**src/rtl/bitwise_arbiter_if.sv**
```systemverilog
// Bundle between two requesters, the arbiter, its result consumer and the
// shared bitwise unit.
//
// Handshake rules: a transfer happens on a rising clk edge where valid and
// ready are both high. req_valid[i] with its op/a/b fields may be dropped or
// changed freely until req_ready[i] is seen. rsp_valid, rsp_id and rsp_q stay
// stable from the edge that raises rsp_valid until the edge where rsp_ready is
// high. rsp_ready may be high at any time and only counts while rsp_valid is high.
interface bitwise_arbiter_if #(
  parameter int WIDTH = 7
);
  logic [1:0]         req_valid;
  logic [1:0]         req_ready;
  logic [3:0]         req_op;
  logic [2*WIDTH-1:0] req_a;
  logic [2*WIDTH-1:0] req_b;
  logic               rsp_valid;
  logic               rsp_ready;
  logic               rsp_id;
  logic [WIDTH-1:0]   rsp_q;
  logic [1:0]         alu_op;
  logic [WIDTH-1:0]   alu_a;
  logic [WIDTH-1:0]   alu_b;
  logic [WIDTH-1:0]   alu_q;

  // Arbiter side
  modport slave (
    input  req_valid, req_op, req_a, req_b, rsp_ready, alu_q,
    output req_ready, rsp_valid, rsp_id, rsp_q, alu_op, alu_a, alu_b
  );

  // Environment side: requesters, consumer and the bitwise unit
  modport master (
    output req_valid, req_op, req_a, req_b, rsp_ready, alu_q,
    input  req_ready, rsp_valid, rsp_id, rsp_q, alu_op, alu_a, alu_b
  );
endinterface

```
**src/rtl/bitwise_arbiter.sv**
```systemverilog
// Two-requester round-robin front end for a shared bitwise unit with a fixed
// pipeline latency. One operation is in flight at a time: accept, wait for the
// unit, hold the result until the consumer takes it, then arbitrate again.
module bitwise_arbiter #(
  parameter int WIDTH       = 7,
  parameter int ALU_LATENCY = 1
) (
  input  logic              clk,
  input  logic              rst_n,
  bitwise_arbiter_if.slave  bus,
  output logic              busy,
  output logic [1:0]        state_dbg
);

  typedef enum logic [1:0] {
    IDLE = 2'd0,
    WAIT = 2'd1,
    RESP = 2'd2
  } state_t;

  localparam logic [2:0] LAT = 3'(ALU_LATENCY);

  state_t           state;
  logic [2:0]       counter;
  logic             last_grant;
  logic             grant_id;
  logic [1:0]       sel_op;
  logic [WIDTH-1:0] sel_a;
  logic [WIDTH-1:0] sel_b;

  // Round-robin pick: a lone requester wins, a tie goes to whoever lost last time
  always_comb begin
    grant_id = 1'b0;
    case (bus.req_valid)
      2'b10:   grant_id = 1'b1;
      2'b11:   grant_id = ~last_grant;
      default: grant_id = 1'b0;
    endcase
  end

  // Operand mux for the granted requester
  always_comb begin
    sel_op = grant_id ? bus.req_op[3:2]            : bus.req_op[1:0];
    sel_a  = grant_id ? bus.req_a[2*WIDTH-1:WIDTH] : bus.req_a[WIDTH-1:0];
    sel_b  = grant_id ? bus.req_b[2*WIDTH-1:WIDTH] : bus.req_b[WIDTH-1:0];
  end

  // Ready only in IDLE, one-hot on the winner, so acceptance needs no extra state
  assign bus.req_ready = (state == IDLE && (|bus.req_valid))
                         ? (grant_id ? 2'b10 : 2'b01) : 2'b00;
  assign busy      = (state != IDLE);
  assign state_dbg = state;

  // Control FSM and all registered outputs
  always_ff @(posedge clk or negedge rst_n) begin
    if (!rst_n) begin
      state         <= IDLE;
      counter       <= '0;
      last_grant    <= 1'b1;
      bus.rsp_valid <= 1'b0;
      bus.rsp_id    <= 1'b0;
      bus.rsp_q     <= '0;
      bus.alu_op    <= '0;
      bus.alu_a     <= '0;
      bus.alu_b     <= '0;
    end else begin
      case (state)
        IDLE: begin
          if (|bus.req_valid) begin
            bus.alu_op <= sel_op;
            bus.alu_a  <= sel_a;
            bus.alu_b  <= sel_b;
            bus.rsp_id <= grant_id;
            last_grant <= grant_id;
            counter    <= LAT;
            state      <= WAIT;
          end
        end
        WAIT: begin
          // Operands were presented at the accept edge; the unit is settled once
          // the counter has run down to zero, so that edge captures its result.
          if (counter == 3'd0) begin
            bus.rsp_q     <= bus.alu_q;
            bus.rsp_valid <= 1'b1;
            state         <= RESP;
          end else begin
            counter <= counter - 3'd1;
          end
        end
        RESP: begin
          if (bus.rsp_ready) begin
            bus.rsp_valid <= 1'b0;
            state         <= IDLE;
          end
        end
        default: state <= IDLE;
      endcase
    end
  end

endmodule

```
**src/flat_wrapper.sv**
```systemverilog
// flat-port wrapper written by rule: the top's interface ports become plain ports
module bitwise_arbiter_flat 
#(
  parameter int WIDTH       = 7,
  parameter int ALU_LATENCY = 1
)
  (clk, rst_n, busy, state_dbg, bus_req_valid, bus_req_op, bus_req_a, bus_req_b, bus_rsp_ready, bus_alu_q, bus_req_ready, bus_rsp_valid, bus_rsp_id, bus_rsp_q, bus_alu_op, bus_alu_a, bus_alu_b);
  bitwise_arbiter_if #(.WIDTH(WIDTH)) bus_i ();
  input  logic clk;
  input  logic rst_n;
  output logic busy;
  output logic [1:0] state_dbg;
  input wire logic [$bits(bus_i.req_valid)-1:0] bus_req_valid;
  input wire logic [$bits(bus_i.req_op)-1:0] bus_req_op;
  input wire logic [$bits(bus_i.req_a)-1:0] bus_req_a;
  input wire logic [$bits(bus_i.req_b)-1:0] bus_req_b;
  input wire logic [$bits(bus_i.rsp_ready)-1:0] bus_rsp_ready;
  input wire logic [$bits(bus_i.alu_q)-1:0] bus_alu_q;
  output wire logic [$bits(bus_i.req_ready)-1:0] bus_req_ready;
  output wire logic [$bits(bus_i.rsp_valid)-1:0] bus_rsp_valid;
  output wire logic [$bits(bus_i.rsp_id)-1:0] bus_rsp_id;
  output wire logic [$bits(bus_i.rsp_q)-1:0] bus_rsp_q;
  output wire logic [$bits(bus_i.alu_op)-1:0] bus_alu_op;
  output wire logic [$bits(bus_i.alu_a)-1:0] bus_alu_a;
  output wire logic [$bits(bus_i.alu_b)-1:0] bus_alu_b;
  assign bus_i.req_valid = bus_req_valid;
  assign bus_i.req_op = bus_req_op;
  assign bus_i.req_a = bus_req_a;
  assign bus_i.req_b = bus_req_b;
  assign bus_i.rsp_ready = bus_rsp_ready;
  assign bus_i.alu_q = bus_alu_q;
  assign bus_req_ready = bus_i.req_ready;
  assign bus_rsp_valid = bus_i.rsp_valid;
  assign bus_rsp_id = bus_i.rsp_id;
  assign bus_rsp_q = bus_i.rsp_q;
  assign bus_alu_op = bus_i.alu_op;
  assign bus_alu_a = bus_i.alu_a;
  assign bus_alu_b = bus_i.alu_b;
  bitwise_arbiter #(.WIDTH(WIDTH), .ALU_LATENCY(ALU_LATENCY)) u_core (.clk(clk), .rst_n(rst_n), .bus(bus_i), .busy(busy), .state_dbg(state_dbg));
endmodule
```
**config.mk**
```make
export PLATFORM = ihp-sg13g2
export DESIGN_NAME = bitwise_arbiter_flat
export DESIGN_NICKNAME = d
export VERILOG_FILES = /design/src/rtl/bitwise_arbiter_if.sv /design/src/rtl/bitwise_arbiter.sv /design/src/flat_wrapper.sv
export SDC_FILE = /design/constraint.sdc
export NUM_CORES = 1
export LEC_CHECK = 0
export BUFFER_PORTS_ARGS = -buffer_cell sg13g2_buf_2
export CAP_MARGIN = 20
export CORE_MARGIN = 17
export CORE_UTILIZATION = 52
export CTS_CLUSTER_SIZE = 8
export DETAILED_ROUTE_END_ITERATION = 8
export GPL_TIMING_DRIVEN = 1
export PLACE_DENSITY = 0.87
export SETUP_SLACK_MARGIN = 0.4
export SKIP_CTS_REPAIR_TIMING = 1
export SLEW_MARGIN = 30
export SYNTH_ARGS = -nofsm -noshare
export SYNTH_HDL_FRONTEND = slang
export SYNTH_SLANG_ARGS = --single-unit
export TNS_END_PERCENT = 10
```
**constraint.sdc**
```tcl
create_clock -name clk -period 2.9 [get_ports clk]
set_input_delay 0.58 -clock clk [delete_from_list [all_inputs] [get_ports clk]]
set_output_delay 0.58 -clock clk [all_outputs]
set_load 0.01 [all_outputs]
```
==> summary.md, run 1 <==
| Metric | Value |
|---|---|
| Worst-Skew Late Latency | 0.22 ns |
| Layout area overhead | 31.7% |
| PwrDens | 478 nW/um^2 |
| Final Wtd Congestion | 0.593 |
| Critical path launch point type | register |
| Outcome | complete, no violations |
| Pint | 1220 uW |
| CP arrival | 1.29 ns |
| All-Layer GR Usage | 8.97% |
| Ys Warns | 1 |
| Worst IR drop on VDD | 3620 uV |
| CTS root buffer | buf_4 |
| Worst Setup End Kind | output pin |
| Detail Placement HPWL | 5.76 mm |
| Max-slew violations | 0 |
| Max-fanout violation count | 0 |
| Crit-path max cell delay | 0.22 ns |
| WP data required | 2.32 ns |
| TritonCTS Buffers | 9 |
| Fmax | 534 MHz |
| Final Non-Filler Cells | 238 |
| Cells after Synth | 146 |
| Worst-path fanout max | 8 |
| Switching pwr | 481 uW |
| Port bufs | 73 |
| WL Metal2 | 3.65 mm |
| Layout cell share with drive strength beyond 1 | 36.6% |
| Worst R2R Start | u_core.state_dbg[0] |
| Crit path launch | u_core.state_dbg[0] |
| First-pass GRT wire length | 10.6 mm |
| WL Metal3 | 2.91 mm |
| CTS H-tree lvls | 3 |
| Uppermost layer routed | Metal4 |
| Number of global-route vias before repair | 1551 |
| DP Area | 3430 um^2 |
| Slew HR | 91.0% |
| Total grt overflow | 0 |
| Routed WL per cell | 29.2 um |
| ANT nets after route | 0 |
| Worst-margin pin slew | 0.226 ns |
| Hold Path Origin | u_core.bus.rsp_id |
| RSZ-0062 raised after global routing | false |
| Seq/Total Area, Yosys | 56.1% |
| Critical Path Most Common Cell | buf_1 |
| WS Path Type | register to output pin |
| DRT Wirelength | 6.94 mm |
| # rows | 18 |
| # clock sinks | 31 |
| Clock Power Share | 12.3% |
| Post-Syn Nets | 190 |
| Yosys reg bits | 31 |
| Final instance area | 3570 um^2 |
| Final setup TNS | 0 ns |
| Fillers | 239 |
| Reg2reg end | u_core.bus.alu_b[2] |
| Sequential share of power | 53.9% |
| Die area | 11300 um^2 |
| I/O pin count | 74 |
| Clock-pin slew on the worst setup and hold paths | 0.04 ns |
| Iteration-0 DRC Markers | 159 |
| Hold Path Sink | u_core.bus.rsp_id |
| Largest net degree at the start of global routing | 9 |
| Remaining DRCs | 0 |
| Worst Skew | 0.00494 ns |
| Antenna diode count | 0 |
| Logic pwr share | 33.8% |
| Switching share of total power | 28.2% |
| CTS tree | built |
| R2R setup slack | 1.37 ns |
| Vias | 1541 |
| Slowest-stage cell, CP | dfrbpq_1 |
| Tapcell count | 0 |
| Initial Utilization | 55.6% |
| Initial antenna violation count | 0 |
| Core area | 4870 um^2 |
| Leak pwr | 0.102 uW |
| Cell Count Post-Placement | 228 |
| Die width | 106 um |
| Worst path cell trace | nor2_1, buf_1, buf_1, and3_1, buf_2 |
| Mean post-synth cell area | 18.5 um^2 |
| Syn Std Cell Area | 2710 um^2 |
| Vias per cell | 6.47 |
| Synth cell types | 24 |
| Worst r2r path cells | 7 |
| First drt pass iteration count | 4 |
| Tcrit/Tclk final | 64.6% |
| Register area | 1520 um^2 |
| Die height | 106 um |
| Minimum clock period after layout | 1.87 ns |
| # setup viols final | 0 |
| Total Nets Final | 283 |
| Final hold violation count | 0 |
| Metal4 wire len | 380 um |
| Clk buf depth | 2 |
| Hold WC Path Type | register to register |
| Worst Hold Slack | 0.311 ns |
| Hold Path Stages | 1 |
| Area of the multi-input gates | 1070 um^2 |
| Max cap viols | 0 |
-- layout by cell type (no fill, tap or decap) --
cell | netlist | layout
inv_1 | 3 | 4
a21o_1 | 3 | 3
buf_1 | 10 | 22
and3_1 | 2 | 2
buf_2 | 3 | 73
mux2_1 | 7 | 7
nor2b_1 | 1 | 1
nand3_1 | 16 | 16
nand2b_1 | 1 | 1
or4_2 | 1 | 1
or2_1 | 2 | 2
nor2_1 | 3 | 3
buf_4 | 0 | 9
a21oi_1 | 1 | 1
dfrbpq_1 | 31 | 31
a221oi_1 | 2 | 2
or2_2 | 1 | 1
nor4_2 | 1 | 1
nand2b_2 | 1 | 1
nand3b_1 | 1 | 1
o21ai_1 | 19 | 19
nand2_1 | 2 | 2
nand4_1 | 32 | 32
nor2_2 | 1 | 1
nor3_1 | 2 | 2
-- critical path, delay by kind of cell (launching register included) --
family / cells / cell delay (ns)
flip-flops: 1 / 0.22
buffers and inverters: 3 / 0.52
AND/OR/NAND/NOR: 2 / 0.35
-- power by group through the flow --
stage | sequential (uW) | combinational, uW | clock (uW)
final | 919 | 576 | 210
after global routing | 936 | 634 | 234
after CTS | 921 | 580 | 215
after detailed placement | 926 | 574 | 0
after global placement | 918 | 552 | 0
after floorplan | 947 | 284 | 0
-- final cells by class --
type / instances / area share [%]
clock inverters: 1 / 0.153
clock buffers: 9 / 3.66
inverters: 3 / 0.458
repair buffers: 95 / 23.1
flip-flops and latches: 31 / 42.6
multi-input cells: 99 / 30.1
-- synth_stat cells --
library cell  number  share of area (%)
nor2b_1            1               0.34
or2_1              2               0.67
nand3b_1           1               0.47
o21ai_1           19                6.4
a21o_1             3                1.4
buf_1             10                2.7
dfrbpq_1          31                 56
and3_1             2               0.94
inv_1              3               0.60
nand2b_1           1               0.34
buf_2              3                1.0
or4_2              1               0.60
a221oi_1           2                1.1
mux2_1             7                4.7
nand2b_2           1               0.54
a21oi_1            1               0.34
nand4_1           32                 13
nor2_1             3               0.80
nor4_2             1               0.80
or2_2              1               0.40
nand2_1            2               0.54
nor3_1             2               0.67
nor2_2             1               0.40
nand3_1           16                5.4
-- metal layers --
layer   vias to the layer above  track usage (%)
Metal5                        -                0
Metal4                        0            0.349
Metal2                      705             24.8
Metal3                       69             12.4
Metal1                      767                -
-- registers in the layout (all words and copies together) (netlist names) --
signal	cells
u_core.bus.alu_a	7
u_core.bus.alu_b	7
u_core.bus.rsp_q	7
u_core.counter	3
u_core.bus.alu_op	2
u_core.state_dbg	2
u_core.bus.rsp_id	1
u_core.bus.rsp_valid	1
u_core.last_grant	1
-- logic make-up (layout without fill, tap and decap cells) --
kind of cell | Yosys count | count (layout) | synth area share [%]
AND/OR/NAND/NOR | 67 | 67 | 25.7
multiplexers | 7 | 7 | 4.69
buffers and inverters | 16 | 108 | 4.29
AO/OA/AOI/OAI | 25 | 25 | 9.18
flip-flops | 31 | 31 | 56.1
-- worst max-delay path by stage --
stage	end	slack (ns)	depth (start not counted)
after floorplan	bus_req_ready[0]	1.36	3
after global placement	bus_req_ready[0]	1.21	5
after detailed placement	bus_req_ready[0]	1.16	5
after CTS	bus_req_ready[0]	1.03	5
after global routing	bus_req_ready[0]	0.90	5
final	bus_req_ready[0]	1.03	5
-- metrics by stage --
stage	power (uW)	setup slack [ns]	utilization, %
after floorplan	1230	1.36	-
after global placement	1470	1.21	70.5
after detailed placement	1500	1.16	70.5
after CTS	1710	1.03	73.3
after global routing	1800	0.904	73.3
final	1700	1.03	73.3
(Power assumes the default switching activity.)
==> inputs of run 2 (changes only) <==
--- a/config.mk
+++ b/config.mk
@@ -8,11 +8,11 @@
 export BUFFER_PORTS_ARGS = -buffer_cell sg13g2_buf_2
 export CAP_MARGIN = 20
 export CORE_MARGIN = 17
-export CORE_UTILIZATION = 52
+export CORE_UTILIZATION = 48
 export CTS_CLUSTER_SIZE = 8
 export DETAILED_ROUTE_END_ITERATION = 8
 export GPL_TIMING_DRIVEN = 1
-export PLACE_DENSITY = 0.87
+export PLACE_DENSITY = 0.81
 export SETUP_SLACK_MARGIN = 0.4
 export SKIP_CTS_REPAIR_TIMING = 1
 export SLEW_MARGIN = 30
==> constraint.sdc (replaced) <==
create_clock -name clk -period 1.75 [get_ports clk]
set_input_delay 0.35 -clock clk [delete_from_list [all_inputs] [get_ports clk]]
set_output_delay 0.35 -clock clk [all_outputs]
set_load 0.01 [all_outputs]
==> run 2 against run 1 <==
Clock skew down 0.00082 ns. Sequential share of layout area down 0.47 points. Clock-buffer cell count unchanged.
==> summary.md, run 2 (synthesis gave the netlist of run 1 again) <==
| Metric | Value |
|---|---|
| Outcome | complete, no violations |
| TritonCTS Buffers | 9 (unchanged) |
| Fillers | 280 (+17%) |
| Layout cell share with drive strength beyond 1 | 36.8% (+0.22 points) |
| Tcrit/Tclk final | 73.2% |
| Max-slew violations | 0 (unchanged) |
| Switching pwr | 796 uW (+65%) |
| RSZ-0062 raised after global routing | false |
| Fin worst setup slack | 0.469 ns (-0.556 ns) |
| Clock Power Share | 12.1% (-0.2 points) |
| Worst IR drop on VDD | 7430 uV (+110%) |
| Total grt overflow | 0 (unchanged) |
| All-Layer GR Usage | 8.35% (-0.61 points) |
| Worst-margin pin slew | 0.244 ns (+0.0179 ns) |
| # setup viols final | 0 (unchanged) |
| Kind of cell adding the most delay to the critical path | simple AND/OR/NAND/NOR gates |
| Iteration-0 DRC Markers | 87 (-45%) |
| CP arrival | 0.93 ns (-0.36 ns) |
| CTS root buffer | buf_4 |
| Remaining DRCs | 0 (unchanged) |
| Crit-path max cell delay | 0.23 ns (about the same) |
| Clk buf depth | 2 (unchanged) |
| Tapcell count | 0 (unchanged) |
| Register area | 1520 um^2 (unchanged) |
| Fmax | 781 MHz |
| Final setup TNS | 0 ns (unchanged) |
| Die height | 109 um (+2.8%) |
| Slowest-stage cell, CP | dfrbpq_1 |
| Most frequent cells in the layout | buf_2, nand4_1, dfrbpq_1, buf_1, o21ai_1 |
| Initial antenna violation count | 0 (unchanged) |
| Core area | 5340 um^2 (+9.8%) |
| DP Area | 3440 um^2 (+0.42%) |
| Max cap viols | 0 (unchanged) |
| Final instance area | 3610 um^2 (+1.1%) |
| # clock sinks | 31 (unchanged) |
| Pint | 2050 uW (+67%) |
| Worst Skew | 0.00412 ns (-0.000825 ns) |
| Leak pwr | 0.130 uW (+27%) |
| Routed WL per cell | 28.2 um (-3.1%) |
| Slew HR | 90.3% (-0.72 points) |
| Minimum clock period after layout | 1.28 ns |
| Total Nets Final | 287 (+1.4%) |
| I/O pin count | 74 (unchanged) |
| DRT Wirelength | 6.84 mm (-1.5%) |
| CTS tree | built |
| ANT nets after route | 0 (unchanged) |
| Hold WC Path Type | register to register |
| Worst-Skew Late Latency | 0.22 ns (about the same) |
| Logic pwr share | 34.3% (+0.5 points) |
| Worst path cell trace | nor2_2, buf_4, and3_1, buf_2 |
| Die width | 109 um (+2.8%) |
| Biggest regs | u_core.bus.alu_a x7, u_core.bus.alu_b x7, u_core.bus.rsp_q x7 |
| Clock-pin slew on the worst setup and hold paths | 0.03 ns (about the same) |
| WP data required | 1.40 ns (-0.92 ns) |
| WS Path Type | register to output pin |
| Antenna diode count | 0 (unchanged) |
| # rows | 19 (+1) |
| Initial Utilization | 50.7% (-5.0 points) |
| Layout area overhead | 33.2% |
| Max-fanout violation count | 0 (unchanged) |
| Final hold violation count | 0 (unchanged) |
| First drt pass iteration count | 4 (unchanged) |
| Critical path launch point type | register |
| First-pass GRT wire length | 10.9 mm (+3.0%) |
| Worst-path fanout max | 7 (-1) |
| Sequential share of power | 53.6% (-0.3 points) |
| Vias | 1565 (+1.6%) |
| Detail Placement HPWL | 5.51 mm (-4.3%) |
| Pre-CTS setup slack | 0.518 ns (-0.639 ns) |
| Switching share of total power | 28.0% (-0.26 points) |
| Most common cell after layout, fill and taps aside | buf_2 |
| Number of global-route vias before repair | 1601 (+3.2%) |
| Die area | 11900 um^2 (+5.6%) |
| PwrDens | 789 nW/um^2 (+65%) |
| Total power | 2840 uW (+67%) |
| CTS H-tree lvls | 3 (unchanged) |
| Vias per cell | 6.47 (-0.12%) |
| Largest net degree at the start of global routing | 9 (unchanged) |
| Port bufs | 73 (unchanged) |
| Final core occ | 67.5% (-5.8 points) |
| Buf+Inv Stages, Crit Path | 2 (-1) |
| Final Wtd Congestion | 0.592 (-0.19%) |
| Worst Setup End Kind | output pin |
| Area of the multi-input gates | 1080 um^2 (+0.34%) |
## run 2: cell count changes in the layout (fill, tap and decap cells not counted), sizes merged
cell	delta
buf	+4
## run 2: layout make-up
type,instances,area share (%)
sequential,31,42.1
multi-input combinational,99,29.8
timing repair buffer,99,23.8
clock buffer,9,3.62
inverter,3,0.453
clock inverter,1,0.151
## run 2: metrics by stage
stage | hold WS (ns) | instances
floorplan | 0.289 | 146
global placement | 0.300 | 230
detailed placement | 0.309 | 230
CTS | 0.316 | 240
global route | 0.309 | 242
finish | 0.314 | 242
## run 2: worst register-to-register path: stages (launching register included)
cell and delay [ns]:
dfrbpq_1 0.22, nand2b_2 0.16, nor4_2 0.22, buf_1 0.21
mux2_1 0.19
## run 2: per-layer routing
layer | GRT usage (%) | wire [um] | vias to the layer above
Metal5 | 0 | 0 | -
Metal2 | 23.5 | 3740 | 720
Metal1 | - | - | 774
Metal4 | 0 | 354 | 0
Metal3 | 11.6 | 2740 | 71
## run 2: power by group through the flow
stage	sequential [uW]	combinational, uW	clock (uW)
6_report	1530	975	344
3_3_place_gp	1530	910	0
4_1_cts	1530	953	350
3_5_place_dp	1530	948	0
2_1_floorplan	1570	471	0
5_1_grt	1560	1080	382
## run 2: final timing paths
| path | slack [ns] | from | cells after the start | end |
|---|---|---|---|---|
| worst min-delay path | 0.31 | u_core.bus.rsp_id | 1 | u_core.bus.rsp_id |
| worst max-delay path | 0.47 | u_core.state_dbg[0] | 4 | bus_req_ready[1] |
| max in group asynchronous | 1.12 | rst_n | 2 | u_core.bus.alu_b[2] |
| worst max register to register | 0.63 | u_core.state_dbg[1] | 4 | u_core.bus.rsp_q[6] |
| worst min register to register | 0.31 | u_core.bus.rsp_id | 1 | u_core.bus.rsp_id |
| min in group asynchronous | 0.37 | rst_n | 1 | u_core.counter[1] |
==> inputs of run 3 (changes only) <==
--- a/config.mk
+++ b/config.mk
@@ -5,14 +5,15 @@
 export SDC_FILE = /design/constraint.sdc
 export NUM_CORES = 1
 export LEC_CHECK = 0
+export ABC_AREA = 1
 export BUFFER_PORTS_ARGS = -buffer_cell sg13g2_buf_2
 export CAP_MARGIN = 20
 export CORE_MARGIN = 17
-export CORE_UTILIZATION = 48
+export CORE_UTILIZATION = 44
 export CTS_CLUSTER_SIZE = 8
 export DETAILED_ROUTE_END_ITERATION = 8
 export GPL_TIMING_DRIVEN = 1
-export PLACE_DENSITY = 0.81
+export PLACE_DENSITY = 0.77
 export SETUP_SLACK_MARGIN = 0.4
 export SKIP_CTS_REPAIR_TIMING = 1
 export SLEW_MARGIN = 30
==> constraint.sdc (replaced) <==
create_clock -name clk -period 1.05 [get_ports clk]
set_input_delay 0.21 -clock clk [delete_from_list [all_inputs] [get_ports clk]]
set_output_delay 0.21 -clock clk [all_outputs]
set_load 0.01 [all_outputs]
==> run 3 against run 2 <==
Final area rose by 13%. Register-to-register slack got worse by 0.55 ns. Hold slack worse by 0.16 ns. Wire length rose by 0.54%. Via count rose by 1.0%. Sequential share of layout area decreased by 4.2 points. Clock-buffer cell count rose by 5. Synthesized cell count is 17% higher.
==> summary.md, run 3 <==
| Metric | Value |
|---|---|
| Routed WL per cell | 23.9 um (-16%) |
| First-pass GRT wire length | 9.63 mm (-12%) |
| Hold Path Sink | u_core.bus.rsp_q[1] |
| Most common cell after layout, fill and taps aside | buf_2 |
| Worst-Skew Late Latency | 0.22 ns (about the same) |
| Compound-cell area share of the yosys netlist | 3.50% (-5.7 points) |
| WP data required | 0.84 ns (-0.56 ns) |
| ANT nets after route | 0 (unchanged) |
| Worst path cell trace | inv_2, nand2_2, nand2_2, inv_2, nand2_2, inv_2, buf_8 |
| # clock sinks | 31 (unchanged) |
| Final Wtd Congestion | 0.598 (+0.98%) |
| Total Nets Final | 328 (+14%) |
| Max-fanout violation count | 0 (unchanged) |
| Yosys reg bits | 31 (unchanged) |
| Post-synth top cells | nand3_1, nand2_1, dfrbpq_1 |
| Sequential share of power | 48.2% (-5.4 points) |
| DP Area | 3460 um^2 (+0.37%) |
| DRT Wirelength | 6.87 mm (+0.54%) |
| Pint | 3990 uW (+95%) |
| Leak pwr | 0.155 uW (+19%) |
| TritonCTS Buffers | 9 (unchanged) |
| Die height | 115 um (+5.0%) |
| Worst-path fanout max | 5 (-2) |
| Post-Syn Nets | 215 (+13%) |
| All-Layer GR Usage | 6.89% (-1.5 points) |
| Logic pwr share | 39.9% (+5.6 points) |
| R2R setup slack | 0.08 ns (-0.55 ns) |
| Max cap viols | 0 (unchanged) |
| Mean post-synth cell area | 16.7 um^2 (-10%) |
| Share of the synthesized area in the top cell type | 53.2% (-2.9 points) |
| Remaining DRCs | 0 (unchanged) |
| I/O pin count | 74 (unchanged) |
| Biggest regs | u_core.bus.alu_a x7, u_core.bus.alu_b x7, u_core.bus.rsp_q x7 |
| Outcome | complete, no violations |
| Fillers | 316 (+13%) |
| Tapcell count | 0 (unchanged) |
| Initial Utilization | 47.1% (-3.6 points) |
| CTS tree | built |
| Switching share of total power | 28.0% (about the same) |
| Layout area overhead | 42.5% |
| Antenna diode count | 0 (unchanged) |
| XOR/XNOR share of the synthesized area | 0% (unchanged) |
| Primary FF master, synth | dfrbpq_1 |
| Clk buf depth | 2 (unchanged) |
| Seq/Total Area, Yosys | 53.2% (-2.9 points) |
| Most frequent cells in the layout | buf_2, nand3_1, buf_1, nand2_1 |
| Total grt overflow | 0 (unchanged) |
| Syn Std Cell Area | 2850 um^2 (+5.4%) |
| Switching pwr | 1550 uW (+95%) |
| CP arrival | 0.83 ns (-0.10 ns) |
| Worst Skew | 0.00645 ns (+0.00233 ns) |
| Worst r2r path cells | 6 (+2) |
| First drt pass iteration count | 4 (unchanged) |
| Reg2reg end | u_core.bus.alu_op[1] |
| Vias per cell | 5.49 (-15%) |
| Slew HR | 90.4% (about the same) |
| WS Path Type | register to output pin |
| Top cells by area, synth | dfrbpq_1, nand3_1, nand2_1, nand4_1, buf_8 |
| Largest family of logic cells by synthesized area | simple AND/OR/NAND/NOR gates |
| CTS root buffer | buf_4 |
| Slowest-stage cell, CP | dfrbpq_1 |
| Clock-pin slew on the worst setup and hold paths | 0.04 ns (about the same) |
| Layout cell share with drive strength beyond 1 | 44.1% (+7.3 points) |
| # rows | 20 (+1) |
| Ys Warns | 1 (unchanged) |
| Cells after Synth | 171 (+17%) |
| Port bufs | 73 (unchanged) |
| Worst IR drop on VDD | 7150 uV (-3.8%) |
| Initial antenna violation count | 0 (unchanged) |
| Largest net degree at the start of global routing | 9 (unchanged) |
| Iteration-0 DRC Markers | 78 (-10%) |
| Hold WC Path Type | input port to register |
| Core area | 6060 um^2 (+13%) |
| CTS H-tree lvls | 3 (unchanged) |
| Tcrit/Tclk final | 99.4% |
| Final core occ | 67.1% (-0.34 points) |
| Die width | 115 um (+5.0%) |
| Vias | 1581 (+1.0%) |
| Final instance area | 4070 um^2 (+13%) |
| Fmax | 958 MHz |
| Max-slew violations | 0 (unchanged) |
| PwrDens | 1360 nW/um^2 (+72%) |
| Hold Path Origin | bus_alu_q[1] |
| Number of global-route vias before repair | 1544 (-3.6%) |
| Crit-path max cell delay | 0.18 ns (-0.05 ns) |
| Critical path launch point type | register |
| Final hold violation count | 0 (unchanged) |
| Worst R2R Start | u_core.state_dbg[1] |
| Synth cell types | 18 (-25%) |
| Most numerous cell in the Yosys netlist | nand3_1 |
| # setup viols final | 0 (unchanged) |
| Hold Path Stages | 3 (+2) |
| Simple-gate area share of the yosys netlist | 31.1% (+5.3 points) |
| Post-synthesis mux area share | 0% (-4.7 points) |
| Minimum clock period after layout | 1.04 ns |
| Area leader, netlist | dfrbpq_1 |
| Worst Setup End Kind | output pin |
| Die area | 13100 um^2 (+10%) |
| Detail Placement HPWL | 5.00 mm (-9.3%) |
| RSZ-0062 raised after global routing | true |
| Clock Power Share | 11.9% (-0.2 points) |
| Worst-margin pin slew | 0.242 ns (-0.00186 ns) |
-- run 3: cell count changes in the layout (fill, tap and decap cells not counted), sizes merged, moves of 2 or more --
cell    previous run  this run
mux2               7         0
buf              108       127
nand2              2        38
nand3             16        36
nand4             32        17
inv                4        20
o21ai             19        10
a21o               3         0
or2                3         0
a221oi             2         0
-- run 3: cell type report --
type | count | area, um^2 | area share [%]
clock buffer | 14 | 167 | 4.10
clock inverter | 1 | 5.44 | 0.134
inverter | 19 | 127 | 3.12
multi-input combinational | 110 | 998 | 24.5
sequential | 31 | 1540 | 38.0
timing repair buffer | 113 | 1230 | 30.2
-- run 3: metrics by stage --
step | setup TNS, ns | power (uW) | setup WS (ns) | hold WS (ns) | std cells
final | 0 | 5540 | 0.00647 | 0.155 | 288
after global routing | -0.109 | 5860 | -0.0680 | 0.141 | 288
after floorplan | 0 | 3690 | 0.182 | 0.279 | 171
after detailed placement | 0 | 4210 | 0.0865 | 0.283 | 252
after global placement | 0 | 4190 | 0.104 | 0.278 | 252
after CTS | -0.0688 | 4880 | -0.0370 | 0.155 | 267
-- run 3: worst max-delay path, delay by kind of cell (launching register included) --
family	cells	cell delay, ns
simple gates	3	0.24
buf+inv	4	0.21
flops	1	0.18
-- run 3: how the worst max path moves through the flow --
stage / start / to / slack, ns / cells after the start
2_1_floorplan: u_core.state_dbg[0] / bus_req_ready[0] / 0.18 / 7
3_3_place_gp: bus_req_valid[0] / u_core.bus.alu_b[2] / 0.10 / 6
3_5_place_dp: bus_req_valid[1] / u_core.bus.alu_a[1] / 0.09 / 7
4_1_cts: u_core.state_dbg[0] / bus_req_ready[0] / -0.04 / 6
5_1_grt: u_core.last_grant / bus_req_ready[1] / -0.07 / 7
6_report: u_core.last_grant / bus_req_ready[1] / 0.006 / 7
-- run 3: power groups by stage --
stage | Clock [uW] | Sequential, uW | Combinational [uW]
detailed placement | 0 | 2600 | 1610
floorplan | 0 | 2670 | 1030
global route | 723 | 2710 | 2420
CTS | 669 | 2590 | 1620
global placement | 0 | 2600 | 1590
finish | 659 | 2670 | 2210
-- run 3: logic make-up (layout without fill, tap and decap cells) --
logic type             after synthesis  after routing
buffers and inverters               30            147
flip-flops                          31             31
AO/OA/AOI/OAI                       11             11
AND/OR/NAND/NOR                     99             99
-- run 3: per-layer routing --
metal / part of all wire (%) / track usage, % / vias to the layer above / wire (um)
Metal2: 55 / 16.8 / 711 / 3760
Metal3: 42 / 11.4 / 40 / 2920
Metal5: 0 / 0 / - / 0
Metal4: 2.8 / 0 / 0 / 192
Metal1: - / - / 830 / -
